### src/rtl/mem_image_loader.sv
// Boot-time image loader: streams 32-bit words into byte-wide memory, optional zero fill, holds CPU in reset until done.
// Define LOADER_CHECKSUM_EN to add the o_checksum port (mod 2**32 sum of accepted words).
module mem_image_loader #(
    parameter int ADDR_W    = 12,
    parameter int DEPTH     = 4096,
    parameter int FILL_ZERO = 1
) (
    input  logic              i_clk,
    input  logic              i_reset,
    input  logic              i_start,
    input  logic              i_in_valid,
    output logic              o_in_ready,
    input  logic [31:0]       i_in_data,
    input  logic              i_in_last,
    output logic              o_mem_we,
    output logic [ADDR_W-1:0] o_mem_addr,
    output logic [7:0]        o_mem_wdata,
    output logic              o_cpu_reset,
    output logic              o_done,
    output logic              o_overflow,
`ifdef LOADER_CHECKSUM_EN
    output logic [31:0]       o_checksum,
`endif
    output logic [ADDR_W-1:0] o_word_count
);

    localparam logic [1:0] ST_IDLE = 2'd0;
    localparam logic [1:0] ST_LOAD = 2'd1;
    localparam logic [1:0] ST_FILL = 2'd2;
    localparam logic [1:0] ST_DONE = 2'd3;

    localparam logic [ADDR_W-1:0] LAST_ADDR = ADDR_W'(DEPTH - 1);

    logic [1:0]        r_state;
    logic              r_held;
    logic              r_first;
    logic              r_last;
    logic [1:0]        r_byte;
    logic [23:0]       r_shift;
    logic              r_mem_we;
    logic [ADDR_W-1:0] r_mem_addr;
    logic [7:0]        r_mem_wdata;
    logic              r_cpu_reset;
    logic              r_done;
    logic              r_overflow;
    logic [ADDR_W-1:0] r_word_count;
`ifdef LOADER_CHECKSUM_EN
    logic [31:0]       r_checksum;
`endif

    logic              w_at_end;
    logic              w_in_ready;
    logic              w_accept;
    logic [ADDR_W-1:0] w_next_addr;

    // Overflow is detected on the last address before any increment, so the address never wraps.
    assign w_at_end    = (r_mem_addr == LAST_ADDR);
    assign w_in_ready  = (r_state == ST_LOAD) &&
                         (!r_held || ((r_byte == 2'd3) && !r_last && !w_at_end));
    assign w_accept    = w_in_ready && i_in_valid;
    assign w_next_addr = r_first ? '0 : r_mem_addr + ADDR_W'(1);

    always_ff @(posedge i_clk) begin
        if (i_reset) begin
            r_state      <= ST_IDLE;
            r_held       <= 1'b0;
            r_first      <= 1'b1;
            r_last       <= 1'b0;
            r_byte       <= '0;
            r_shift      <= '0;
            r_mem_we     <= 1'b0;
            r_mem_addr   <= '0;
            r_mem_wdata  <= '0;
            r_cpu_reset  <= 1'b1;
            r_done       <= 1'b0;
            r_overflow   <= 1'b0;
            r_word_count <= '0;
`ifdef LOADER_CHECKSUM_EN
            r_checksum   <= '0;
`endif
        end else begin
            case (r_state)
                ST_LOAD: begin
                    if (w_accept) begin
                        r_held       <= 1'b1;
                        r_first      <= 1'b0;
                        r_last       <= i_in_last;
                        r_byte       <= '0;
                        r_shift      <= i_in_data[31:8];
                        r_mem_we     <= 1'b1;
                        r_mem_addr   <= w_next_addr;
                        r_mem_wdata  <= i_in_data[7:0];
                        r_word_count <= r_word_count + ADDR_W'(1);
`ifdef LOADER_CHECKSUM_EN
                        r_checksum   <= r_checksum + i_in_data;
`endif
                    end else if (r_held && (r_byte != 2'd3)) begin
                        r_byte      <= r_byte + 2'd1;
                        r_mem_addr  <= r_mem_addr + ADDR_W'(1);
                        r_mem_wdata <= r_shift[7:0];
                        r_shift     <= {8'h00, r_shift[23:8]};
                    end else if (r_held) begin
                        if (r_last && (FILL_ZERO != 0) && !w_at_end) begin
                            r_state     <= ST_FILL;
                            r_mem_addr  <= r_mem_addr + ADDR_W'(1);
                            r_mem_wdata <= '0;
                        end else if (r_last || w_at_end) begin
                            r_state     <= ST_DONE;
                            r_held      <= 1'b0;
                            r_mem_we    <= 1'b0;
                            r_done      <= 1'b1;
                            r_cpu_reset <= 1'b0;
                            r_overflow  <= !r_last;
                        end else begin
                            r_held   <= 1'b0;
                            r_mem_we <= 1'b0;
                        end
                    end
                end
                ST_FILL: begin
                    if (w_at_end) begin
                        r_state     <= ST_DONE;
                        r_held      <= 1'b0;
                        r_mem_we    <= 1'b0;
                        r_done      <= 1'b1;
                        r_cpu_reset <= 1'b0;
                    end else begin
                        r_mem_addr <= r_mem_addr + ADDR_W'(1);
                    end
                end
                default: begin
                    // IDLE and DONE both restart a load on Start.
                    if (i_start) begin
                        r_state      <= ST_LOAD;
                        r_held       <= 1'b0;
                        r_first      <= 1'b1;
                        r_mem_we     <= 1'b0;
                        r_mem_addr   <= '0;
                        r_cpu_reset  <= 1'b1;
                        r_done       <= 1'b0;
                        r_overflow   <= 1'b0;
                        r_word_count <= '0;
`ifdef LOADER_CHECKSUM_EN
                        r_checksum   <= '0;
`endif
                    end
                end
            endcase
        end
    end

    assign o_in_ready   = w_in_ready;
    assign o_mem_we     = r_mem_we;
    assign o_mem_addr   = r_mem_addr;
    assign o_mem_wdata  = r_mem_wdata;
    assign o_cpu_reset  = r_cpu_reset;
    assign o_done       = r_done;
    assign o_overflow   = r_overflow;
    assign o_word_count = r_word_count;
`ifdef LOADER_CHECKSUM_EN
    assign o_checksum   = r_checksum;
`endif

endmodule
### config.mk
export PLATFORM = asap7
export DESIGN_NAME = mem_image_loader
export DESIGN_NICKNAME = d
export VERILOG_FILES = /design/src/rtl/mem_image_loader.sv
export SDC_FILE = /design/constraint.sdc
export NUM_CORES = 1
export LEC_CHECK = 0
export ABC_AREA = 1
export BUFFER_PORTS_ARGS = -buffer_cell BUFx3_ASAP7_75t_R
export CORE_ASPECT_RATIO = 1.25
export CORE_MARGIN = 1.2
export CORE_UTILIZATION = 57
export CORNER = WC
export CTS_CLUSTER_SIZE = 40
export DETAILED_ROUTE_END_ITERATION = 12
export PLACE_DENSITY = 0.91
export SLEW_MARGIN = 30
export SYNTH_ARGS = -nofsm -noshare
export SYNTH_HDL_FRONTEND = slang
export SYNTH_SLANG_ARGS = --single-unit
### constraint.sdc
# times in ps, capacitances in fF
create_clock -name i_clk -period 606 [get_ports i_clk]
set_input_delay 121.2 -clock i_clk [delete_from_list [all_inputs] [get_ports i_clk]]
set_output_delay 121.2 -clock i_clk [all_outputs]
set_load 3 [all_outputs]
==> run_results.csv, run 1 <==
group,metric,value,unit
power,power_density,6230,mW/mm2
route,first_pass_iters,4,
clock_tree,cts_buffers,9,
synth,ys_warn_count,1,
sta,worst_clock_skew,7.01,ps
clock_tree,postCtsSetupBuffers,0,
floorplanning,die-area,151,um2
clock_tree,cts_hold_buf,0,
global_route,grt_pass1_wl,1.69,mm
setup_path,crit_required,485,ps
power,clockPowerShare,16.8,%
setup_path,critPathCaptureType,"output pin",
global_route,busiest_layer,"M2",
worst_hold_path,hold_end,"r_shift[17]",
power,power.leakage,823,nW
synth,ys_ff_latch,67,
setup_path,r2r_end,"o_word_count[7]",
route,drt-initial-drc-count,70,
synth,synthCells,463,
synth,synth.top_cell.area_share,35.1,%
global_route,grt_max_degree,37,
clock_tree,cts_buffer_depth,2,
global_route,grt_usage,8.49,%
floorplanning,rows,40,
route,drc_errors,0,
power,p_sw_share,42.2,%
synth,syn_avg_cell_area,0.120,um2
global_route,use_m2,17.7,%
cells_and_area,nets,572,
clock_tree,clk_pin_slew,35,ps
clock_tree,root_buffer,"BUFx4",
cells_and_area,fillCellCount,496,
placement,post-dp-hpwl,778,um
sta,rsz0062_at_grt,"no",
clock_tree,clkSinkCount,67,
route,antenna_left,0,
worst_hold_path,min-delay-start,"i_in_data[25]",
setup_path,rr_worst_depth,9,
clock_tree,cts.repair.resized,0,
floorplanning,io_pins,74,
sta,tns,0,ps
sta,period_needed,582,ps
synth,synth_cell_types,25,
sta,final_max_slew_viol_count,0,
synth,post-synth-top-count-cell,"INVx1",
synth,syn-num-nets,500,
sta,slew_headroom,34.1,%
cells_and_area,drive_gt1_share,24.5,%
setup_path,r2r_slack,45,ps
power,p_int,0.000233,W
sta,fmax,1.72,GHz
setup_path,path_max_fanout,7,
worst_hold_path,whs_path_depth,3,
synth,synth_common_cells,"77 x INVx1, 69 x NOR2x1, 67 x DFFHQNx1, 48 x AOI21x1, 48 x NAND2x1",
cells_and_area,antenna_cells,0,
setup_path,crit_type,"flop to output pin",
setup_path,cp.arrival,461,ps
run,cap_violations,0,
power,combPwrFrac,46.7,%
worst_hold_path,min_path_type,"input port to flop",
clock_tree,cts_tree,"done",
power,power_frac_seq,36.5,%
route,wirelength,1.01,mm
synth,syn-cell-area,55.6,um2
route,wl_per_cell,1.63,um
sta,setup_slack,24.0,ps
route,viasPerCell,6.29,
placement,gp_congestion,0.531,
floorplanning,start_util,58.9,%
synth,synthArstFlopShare,0,%
route,vias,3894,
setup_path,r2r_start,"o_mem_addr[0]",
synth,ys_seq_area_share,35.1,%
status,status,"finished, final reports clean",
global_route,gr-total-overflow,0,
clock_tree,clkLatencyLatePin,93,ps
floorplanning,die_w,11.2,um
placement,dp_slack,51.7,ps
global_route,m3_usage,17.2,%
floorplanning,dieHeight,13.4,um
synth,synthTopCellsByArea,"DFFHQNx1 35%, NOR2x1 11%, AOI21x1 10%, NAND2x1 7.5%, INVx1 6.1%",
global_route,grt_use_m4,3.37,%
sta,hold_viol,0,
power,switchingPower,0.000171,W
sta,worst_pin_slew,211,ps
cells_and_area,area_growth_syn_to_layout,16.8,%
clock_tree,htree_num_levels,3,
sta,finalCritPeriodShare,96.0,%
sta,setup_viol,0,
synth,synth_ff_type,"DFFHQNx1",
power,ir_worst_vdd,0.00209,V
placement,port_buffers,73,
synth,synth_largest_area_cell,"DFFHQNx1",
floorplanning,core_area,94.5,um2
global_route,grt_pass1_vias,3857,
setup_path,critPathLaunchType,"flop",
-- metal layers --
metal,vias up,routed length [um]
M2,2042,369
M7,-,0
M4,44,92
M3,193,505
M1,1615,-
M5,0,44
M6,0,0
-- cell usage in the layout, fill, tap and decap left out --
cell type and instances:
INVx1 75, BUFx3 73, NOR2x1 69, DFFHQNx1 67
NAND2x1 48, AOI21x1 48, AO21x1 28, OAI21x1 26
AOI22x1 18, AND3x1 13, OA21x2 11, XOR2x2 10
BUFx4 9, AND2x2 8, NAND3x1 7, BUFx2 7
OR3x1 6, INVx2 4, INVx3 2, INVx5 2
NOR2x2 1, NAND2x2 1, NOR3x2 1, OR4x1 1
INVx4 1, AOI211x1 1, BUFx10 1, BUFx5 1
-- state kept, by name (all words and copies together) (netlist names) --
signal	cells
o_cpu_reset	1
r_shift	24
r_state	2
o_overflow	1
o_mem_wdata	8
o_done	1
o_mem_addr	12
r_byte	2
r_last	1
r_first	1
o_word_count	12
r_held	1
o_mem_we	1
-- layout make-up --
type	count	area, um2	share of cell area, %
repair buffers	79	6.87	10.6
multi-input cells	297	31.0	47.7
clock buffers	12	1.27	1.95
well taps	80	2.33	3.59
clock inverters	3	0.277	0.426
flip-flops and latches	67	19.5	30.1
inverters	81	3.67	5.66
-- power groups by stage --
stage               combinational [W]  clock [W]  sequential (W)
floorplan                    0.000159          0        0.000151
global placement             0.000187          0        0.000152
detailed placement           0.000189          0        0.000152
CTS                          0.000190  0.0000682        0.000148
global route                 0.000199  0.0000717        0.000149
finish                       0.000189  0.0000681        0.000148
-- metrics by stage --
step	area [um2]	power [W]	utilization [%]	std cells	hold WS (ps)
5_1_grt	65.0	0.000419	68.8	619	48.8
2_1_floorplan	55.6	0.000309	-	463	80.8
3_5_place_dp	63.4	0.000341	67.1	604	85.4
4_1_cts	65.0	0.000406	68.8	619	53.1
6_report	65.0	0.000405	68.8	619	54.1
3_3_place_gp	63.4	0.000338	67.1	604	84.5
-- worst max path at each step --
stage,startpoint,endpoint,slack (ps),cells past startpoint
final,r_state[0],o_in_ready,24,5
after global routing,r_state[0],o_in_ready,8,5
after CTS,r_state[0],o_in_ready,27,5
after detailed placement,o_mem_addr[0],o_word_count[7],52,9
after global placement,o_mem_addr[0],o_word_count[7],65,9
after floorplan,o_mem_addr[0],o_mem_wdata[6],104,10
-- cells by family (layout without fill, tap and decap cells) --
family | Yosys count | in the layout | synth area share, %
AOI/OAI and AO/OA | 132 | 132 | 27.0
and+or+nand+nor | 155 | 155 | 25.9
buffers and inverters | 99 | 175 | 9.15
xor gates and xnor gates | 10 | 10 | 2.88
DFF | 67 | 67 | 35.1
-- worst max-delay path, cell delays in order (launching register included) --
cell,delay [ps]
DFFHQNx1,101
INVx1,45
AND3x1,85
INVx1,42
OAI21x1,41
BUFx3,52
Power figures use the tool's default switching activity.
==> run 2: changes to the inputs <==
==> constraint.sdc (replaced) <==
# times in ps, capacitances in fF
create_clock -name i_clk -period 606 [get_ports i_clk]
set_input_delay 60.6 -clock i_clk [delete_from_list [all_inputs] [get_ports i_clk]]
set_output_delay 60.6 -clock i_clk [all_outputs]
set_load 3 [all_outputs]
==> run 2 against run 1 <==
Against the previous run: worst setup slack gained 21 ps; die area stayed put; total power is 0.60% higher; clock skew fell by 0.64 ps; highest routed layer unchanged; clock power about the same; register-to-register slack hardly changed; largest cell class unchanged; non-clock buffer count grew 22; via count is 3.9% higher; final area increased by 2.7%; hold slack got worse by 35 ps; sequential power about the same; wire length up 3.6%.
==> run_results.csv, run 2 (synthesized netlist as in run 1, its figures left out) <==
group,metric,value,unit
setup_path,r2r_start,"o_mem_addr[0]",
setup_path,cp-startpoint,"o_mem_addr[0]",
sta,hold_viol,0,
power,clockPowerShare,16.8,%
run,cap_violations,0,
route,wl_per_cell,1.63,um
cells_and_area,fillCellCount,469,
sta,finalCritPeriodShare,92.5,%
setup_path,r2r_slack,45,ps
global_route,gr-total-overflow,0,
cells_and_area,final_cell_mix,"75 x INVx1, 74 x BUFx3, 69 x NOR2x1",
route,drt-initial-drc-count,107,
power,switchingPower,0.000174,W
clock_tree,cts_hold_buf,20,
clock_tree,postCtsSetupBuffers,0,
power,power,0.000407,W
clock_tree,clk_pin_slew,37,ps
setup_path,path_max_fanout,12,
cells_and_area,largest_reg_flops,24,
sta,tns,0,ps
floorplanning,rows,40,
power,combPwrFrac,47.0,%
floorplanning,die-area,151,um2
cells_and_area,nets,594,
placement,gp_congestion,0.525,
worst_hold_path,hold_end,"r_shift[22]",
clock_tree,root_buffer,"BUFx4",
floorplanning,start_util,58.9,%
route,wl_m4,109,um
status,status,"finished, final reports clean",
sta,slew_headroom,32.9,%
cells_and_area,top_register,"r_shift",
route,antenna_left,0,
setup_path,rr_worst_depth,9,
global_route,grt_usage,8.88,%
worst_hold_path,whs_path_depth,4,
sta,rsz0062_at_grt,"no",
power,power_frac_seq,36.3,%
clock_tree,htree_num_levels,3,
sta,period_needed,561,ps
sta,worst_clock_skew,6.37,ps
global_route,grt_max_degree,34,
cells_and_area,area_growth_syn_to_layout,19.9,%
clock_tree,cts_tree,"done",
floorplanning,dieHeight,13.4,um
cells_and_area,multi_input_area,31.0,um2
floorplanning,io_pins,74,
route,viasPerCell,6.30,
route,drc_errors,0,
setup_path,r2r_end,"o_word_count[7]",
floorplanning,die_w,11.2,um
clock_tree,cts.repair.resized,0,
route,wirelength,1.05,mm
sta,setup_viol,0,
sta,final_max_slew_viol_count,0,
placement,dp_slack,49.8,ps
power,power.leakage,847,nW
setup_path,crit_type,"flop to flop",
floorplanning,core_area,94.5,um2
placement,port_buffers,73,
cells_and_area,seq_area,19.5,um2
placement,post-dp-hpwl,799,um
sta,worst_pin_slew,215,ps
clock_tree,clkSinkCount,67,
route,first_pass_iters,3,
power,power_density,6100,mW/mm2
power,ir_worst_vdd,0.00209,V
route,vias,4046,
setup_path,critPathCaptureType,"flop",
cells_and_area,final_common_cell,"INVx1",
route,drt-m2-wl,360,um
clock_tree,cts_buffer_depth,2,
worst_hold_path,min-delay-start,"i_in_data[30]",
clock_tree,clkLatencyLatePin,93,ps
sta,setup_slack,45.3,ps
power,p_sw_share,42.7,%
sta,hold_ws,18.8,ps
route,wl_m3,527,um
clock_tree,cts_buffers,9,
worst_hold_path,min_path_type,"input port to flop",
cells_and_area,drive_gt1_share,27.6,%
global_route,grt_pass1_wl,1.75,mm
power,p_int,0.000233,W
setup_path,critPathLaunchType,"flop",
sta,fmax,1.78,GHz
setup_path,crit_required,680,ps
cells_and_area,antenna_cells,0,
setup_path,cp.arrival,634,ps
global_route,grt_pass1_vias,4027,
## run 2: cell types whose count changed in the layout (fill, tap and decap cells not counted)
cell,change
BUFx2,+18
BUFx3,+1
INVx5,-1
INVx3,+2
BUFx5,-1
BUFx4f,+2
BUFx10,-1
INVx6,+1
BUFx6f,+2
## run 2: how the worst max path moves through the flow
stage | to | slack, ps
finish | o_word_count[7] | 45
global route | o_word_count[7] | 23
CTS | o_word_count[7] | 48
detailed placement | o_word_count[7] | 50
global placement | o_word_count[7] | 65
floorplan | o_mem_wdata[6] | 104
## run 2: stage by stage
stage | utilization (%) | instance area (um2) | cells
5_1_grt | 70.6 | 66.7 | 642
4_1_cts | 70.6 | 66.7 | 642
3_3_place_gp | 67.1 | 63.4 | 604
6_report | 70.6 | 66.7 | 642
2_1_floorplan | - | 55.6 | 463
3_5_place_dp | 67.4 | 63.7 | 606
## run 2: metal layers
layer / global-route usage [%] / part of all wire (%) / vias up
M1: - / - / 1660
M2: 18.2 / 34 / 2117
M3: 18.2 / 50 / 221
M4: 3.58 / 10 / 48
M5: 3.40 / 4.9 / 0
M6: 0 / 0 / 0
M7: 0 / 0 / -
## run 2: power groups by stage
| stage | clock (W) | combinational [W] | sequential, W |
|---|---|---|---|
| floorplan | 0 | 0.000159 | 0.000151 |
| global placement | 0 | 0.000187 | 0.000152 |
| detailed placement | 0 | 0.000189 | 0.000152 |
| CTS | 0.0000686 | 0.000192 | 0.000148 |
| global route | 0.0000720 | 0.000201 | 0.000149 |
| finish | 0.0000683 | 0.000191 | 0.000148 |
## run 2: cell type report
cell class	count	area share, %
clock inverter	5	0.655
inverter	81	5.51
multi-input combinational	297	46.5
timing repair buffer	101	12.9
sequential	67	29.3
tap	80	3.50
clock buffer	11	1.73
## run 2: critical path: stages, from the launching register on
cell and delay, ps:
DFFHQNx1 110, NOR2x2 43, NAND2x2 43, NOR2x1 57
AOI21x1 37, OAI21x1 39, NAND2x1 92, NAND2x1 48
NOR2x1 31, OA21x2 38
==> run 3: changes to the inputs <==
--- a/config.mk
+++ b/config.mk
@@ -14,7 +14,7 @@
 export CTS_CLUSTER_SIZE = 40
 export DETAILED_ROUTE_END_ITERATION = 12
 export PLACE_DENSITY = 0.91
-export SLEW_MARGIN = 30
+export SLEW_MARGIN = 20
 export SYNTH_ARGS = -nofsm -noshare
 export SYNTH_HDL_FRONTEND = slang
 export SYNTH_SLANG_ARGS = --single-unit
==> constraint.sdc (replaced) <==
# times in ps, capacitances in fF
create_clock -name i_clk -period 606 [get_ports i_clk]
set_input_delay 60.6 -clock i_clk [delete_from_list [all_inputs] [get_ports i_clk]]
set_output_delay 60.6 -clock i_clk [all_outputs]
set_load 10 [all_outputs]
==> run 3 against run 2 <==
Against the previous run: clock power rose by 60%; final area rose by 1.6%; maximum frequency fell by 0.63%; first-iteration DRC count fell by 50%; sequential cell count did not move; utilization rose by 1.1 points; critical path type unchanged.
==> run_results.csv, run 3 (synthesized netlist as in run 1, its figures left out) <==
group,metric,value,unit
power,switchingPower,0.000201,W
setup_path,critPathLaunchType,"flop",
setup_path,critPathMaxStageDelay,111,ps
route,drc_errors,0,
sta,fmax,1.77,GHz
sta,worst_pin_slew,228,ps
global_route,gr-total-overflow,0,
floorplanning,start_util,58.9,%
cells_and_area,final_cell_mix,"75 x INVx1, 74 x BUFx3, 69 x NOR2x1",
setup_path,cp.arrival,637,ps
clock_tree,postCtsSetupBuffers,0,
setup_path,crit_required,679,ps
route,antenna_left,0,
setup_path,cp_top_family,"simple AND/OR/NAND/NOR gates",
setup_path,cp_num_buf_inv,0,
sta,slew_headroom,28.6,%
setup_path,crit_slowest_cell,"DFFHQNx1",
global_route,grt_pass1_vias,3979,
clock_tree,cts_tree,"done",
power,p_int,0.000271,W
sta,hold_viol,0,
global_route,grt_usage,8.97,%
floorplanning,io_pins,74,
placement,post-dp-hpwl,790,um
setup_path,path_max_fanout,12,
route,first_pass_iters,3,
clock_tree,root_buffer,"BUFx4",
sta,period_needed,564,ps
power,combPwrFrac,45.8,%
route,wl_m4,96,um
floorplanning,core_area,94.5,um2
sta,final_max_slew_viol_count,0,
setup_path,crit_chain,"NOR2x2 > NAND2x2 > NOR2x1 > AOI21x1 > OAI21x1 > NAND2x1 > NAND2x1 > NOR2x1 > OA21x2",
clock_tree,clkSinkCount,67,
status,status,"finished, final reports clean",
power,ir_worst_vdd,0.00248,V
power,clockPowerShare,23.0,%
sta,setup_slack,41.7,ps
sta,rsz0062_at_grt,"no",
placement,dp_slack,46.5,ps
route,wl_per_cell,1.66,um
cells_and_area,final_common_cell,"INVx1",
setup_path,crit_type,"flop to flop",
floorplanning,rows,40,
power,p_sw_share,42.5,%
route,wl_m3,539,um
placement,port_buffers,73,
floorplanning,dieHeight,13.4,um
global_route,grt_max_degree,34,
route,drt-initial-drc-count,53,
cells_and_area,antenna_cells,0,
cells_and_area,area_growth_syn_to_layout,21.9,%
power,power_density,6980,mW/mm2
route,wirelength,1.06,mm
clock_tree,cts_buffer_depth,2,
clock_tree,clkLatencyLatePin,92,ps
placement,gp_congestion,0.525,
cells_and_area,nets,592,
sta,tns,0,ps
route,viasPerCell,6.36,
sta,worst_clock_skew,6.30,ps
cells_and_area,drive_gt1_share,27.3,%
cells_and_area,top_register,"r_shift",
clock_tree,cts.repair.resized,0,
route,vias,4071,
power,power_frac_seq,31.2,%
route,drt-m2-wl,370,um
floorplanning,die-area,151,um2
floorplanning,die_w,11.2,um
clock_tree,cts_hold_buf,20,
worst_hold_path,min_path_type,"input port to flop",
global_route,grt_pass1_wl,1.76,mm
run,cap_violations,0,
clock_tree,cts_buffers,9,
power,power.leakage,869,nW
clock_tree,clk_pin_slew,37,ps
cells_and_area,largest_reg_flops,24,
sta,finalCritPeriodShare,93.1,%
sta,setup_viol,0,
clock_tree,htree_num_levels,3,
setup_path,critPathCaptureType,"flop",
cells_and_area,fillCellCount,440,
run 3: cell types whose count changed in the layout (fill, tap and decap cells not counted):
cell          before  now
BUFx10             0    1
BUFx24             0    3
BUFx4f             2    0
BUFx6f             2    0
CKINVDCx5p33       0    1
INVx3              4    2
INVx5              1    0
run 3: routing by layer:
| metal | vias up | global-route usage (%) | part of all wire, % |
|---|---|---|---|
| M5 | 0 | 4.22 | 5.2 |
| M6 | 0 | 0 | 0 |
| M7 | - | 0 | 0 |
| M1 | 1656 | - | - |
| M4 | 49 | 2.75 | 9.0 |
| M3 | 213 | 18.5 | 51 |
| M2 | 2153 | 18.2 | 35 |
run 3: worst register-to-register path, delay by kind of cell (launching register included):
family / cells / stage delay (ps)
flops: 1 / 111
simple gates: 6 / 318
compound gates: 3 / 117
run 3: final timing paths:
check	from	endpoint	cells past startpoint	slack [ps]
setup / recovery	o_mem_addr[0]	o_word_count[7]	9	42
hold / removal	i_in_data[30]	r_shift[22]	4	19
setup reg to reg	o_mem_addr[0]	o_word_count[7]	9	42
hold reg to reg	o_word_count[3]	o_word_count[3]	1	87
run 3: stage by stage:
| stage | hold WS [ps] | instance area (um2) | util, % | power [W] | std cells |
|---|---|---|---|---|---|
| floorplan | 68.6 | 55.6 | - | 0.000335 | 463 |
| finish | 18.7 | 67.8 | 71.8 | 0.000473 | 640 |
| detailed placement | 86.7 | 63.4 | 67.1 | 0.000367 | 604 |
| global route | 11.5 | 67.8 | 71.8 | 0.000488 | 640 |
| CTS | 15.1 | 67.8 | 71.8 | 0.000474 | 640 |
| global placement | 84.6 | 63.4 | 67.1 | 0.000364 | 604 |
run 3: final cells by class:
class | instances | area, um2 | share of cell area, %
tap | 80 | 2.33 | 3.44
inverter | 81 | 3.67 | 5.42
clock buffer | 13 | 2.43 | 3.59
multi-input combinational | 297 | 31.0 | 45.7
timing repair buffer | 99 | 8.30 | 12.2
clock inverter | 3 | 0.510 | 0.753
sequential | 67 | 19.5 | 28.8
run 3: power by group through the flow:
stage	clock, W	sequential [W]	combinational (W)
2_1_floorplan	0	0.000151	0.000185
3_3_place_gp	0	0.000152	0.000212
3_5_place_dp	0	0.000152	0.000215
4_1_cts	0.000109	0.000148	0.000217
5_1_grt	0.000113	0.000148	0.000227
6_report	0.000109	0.000148	0.000217
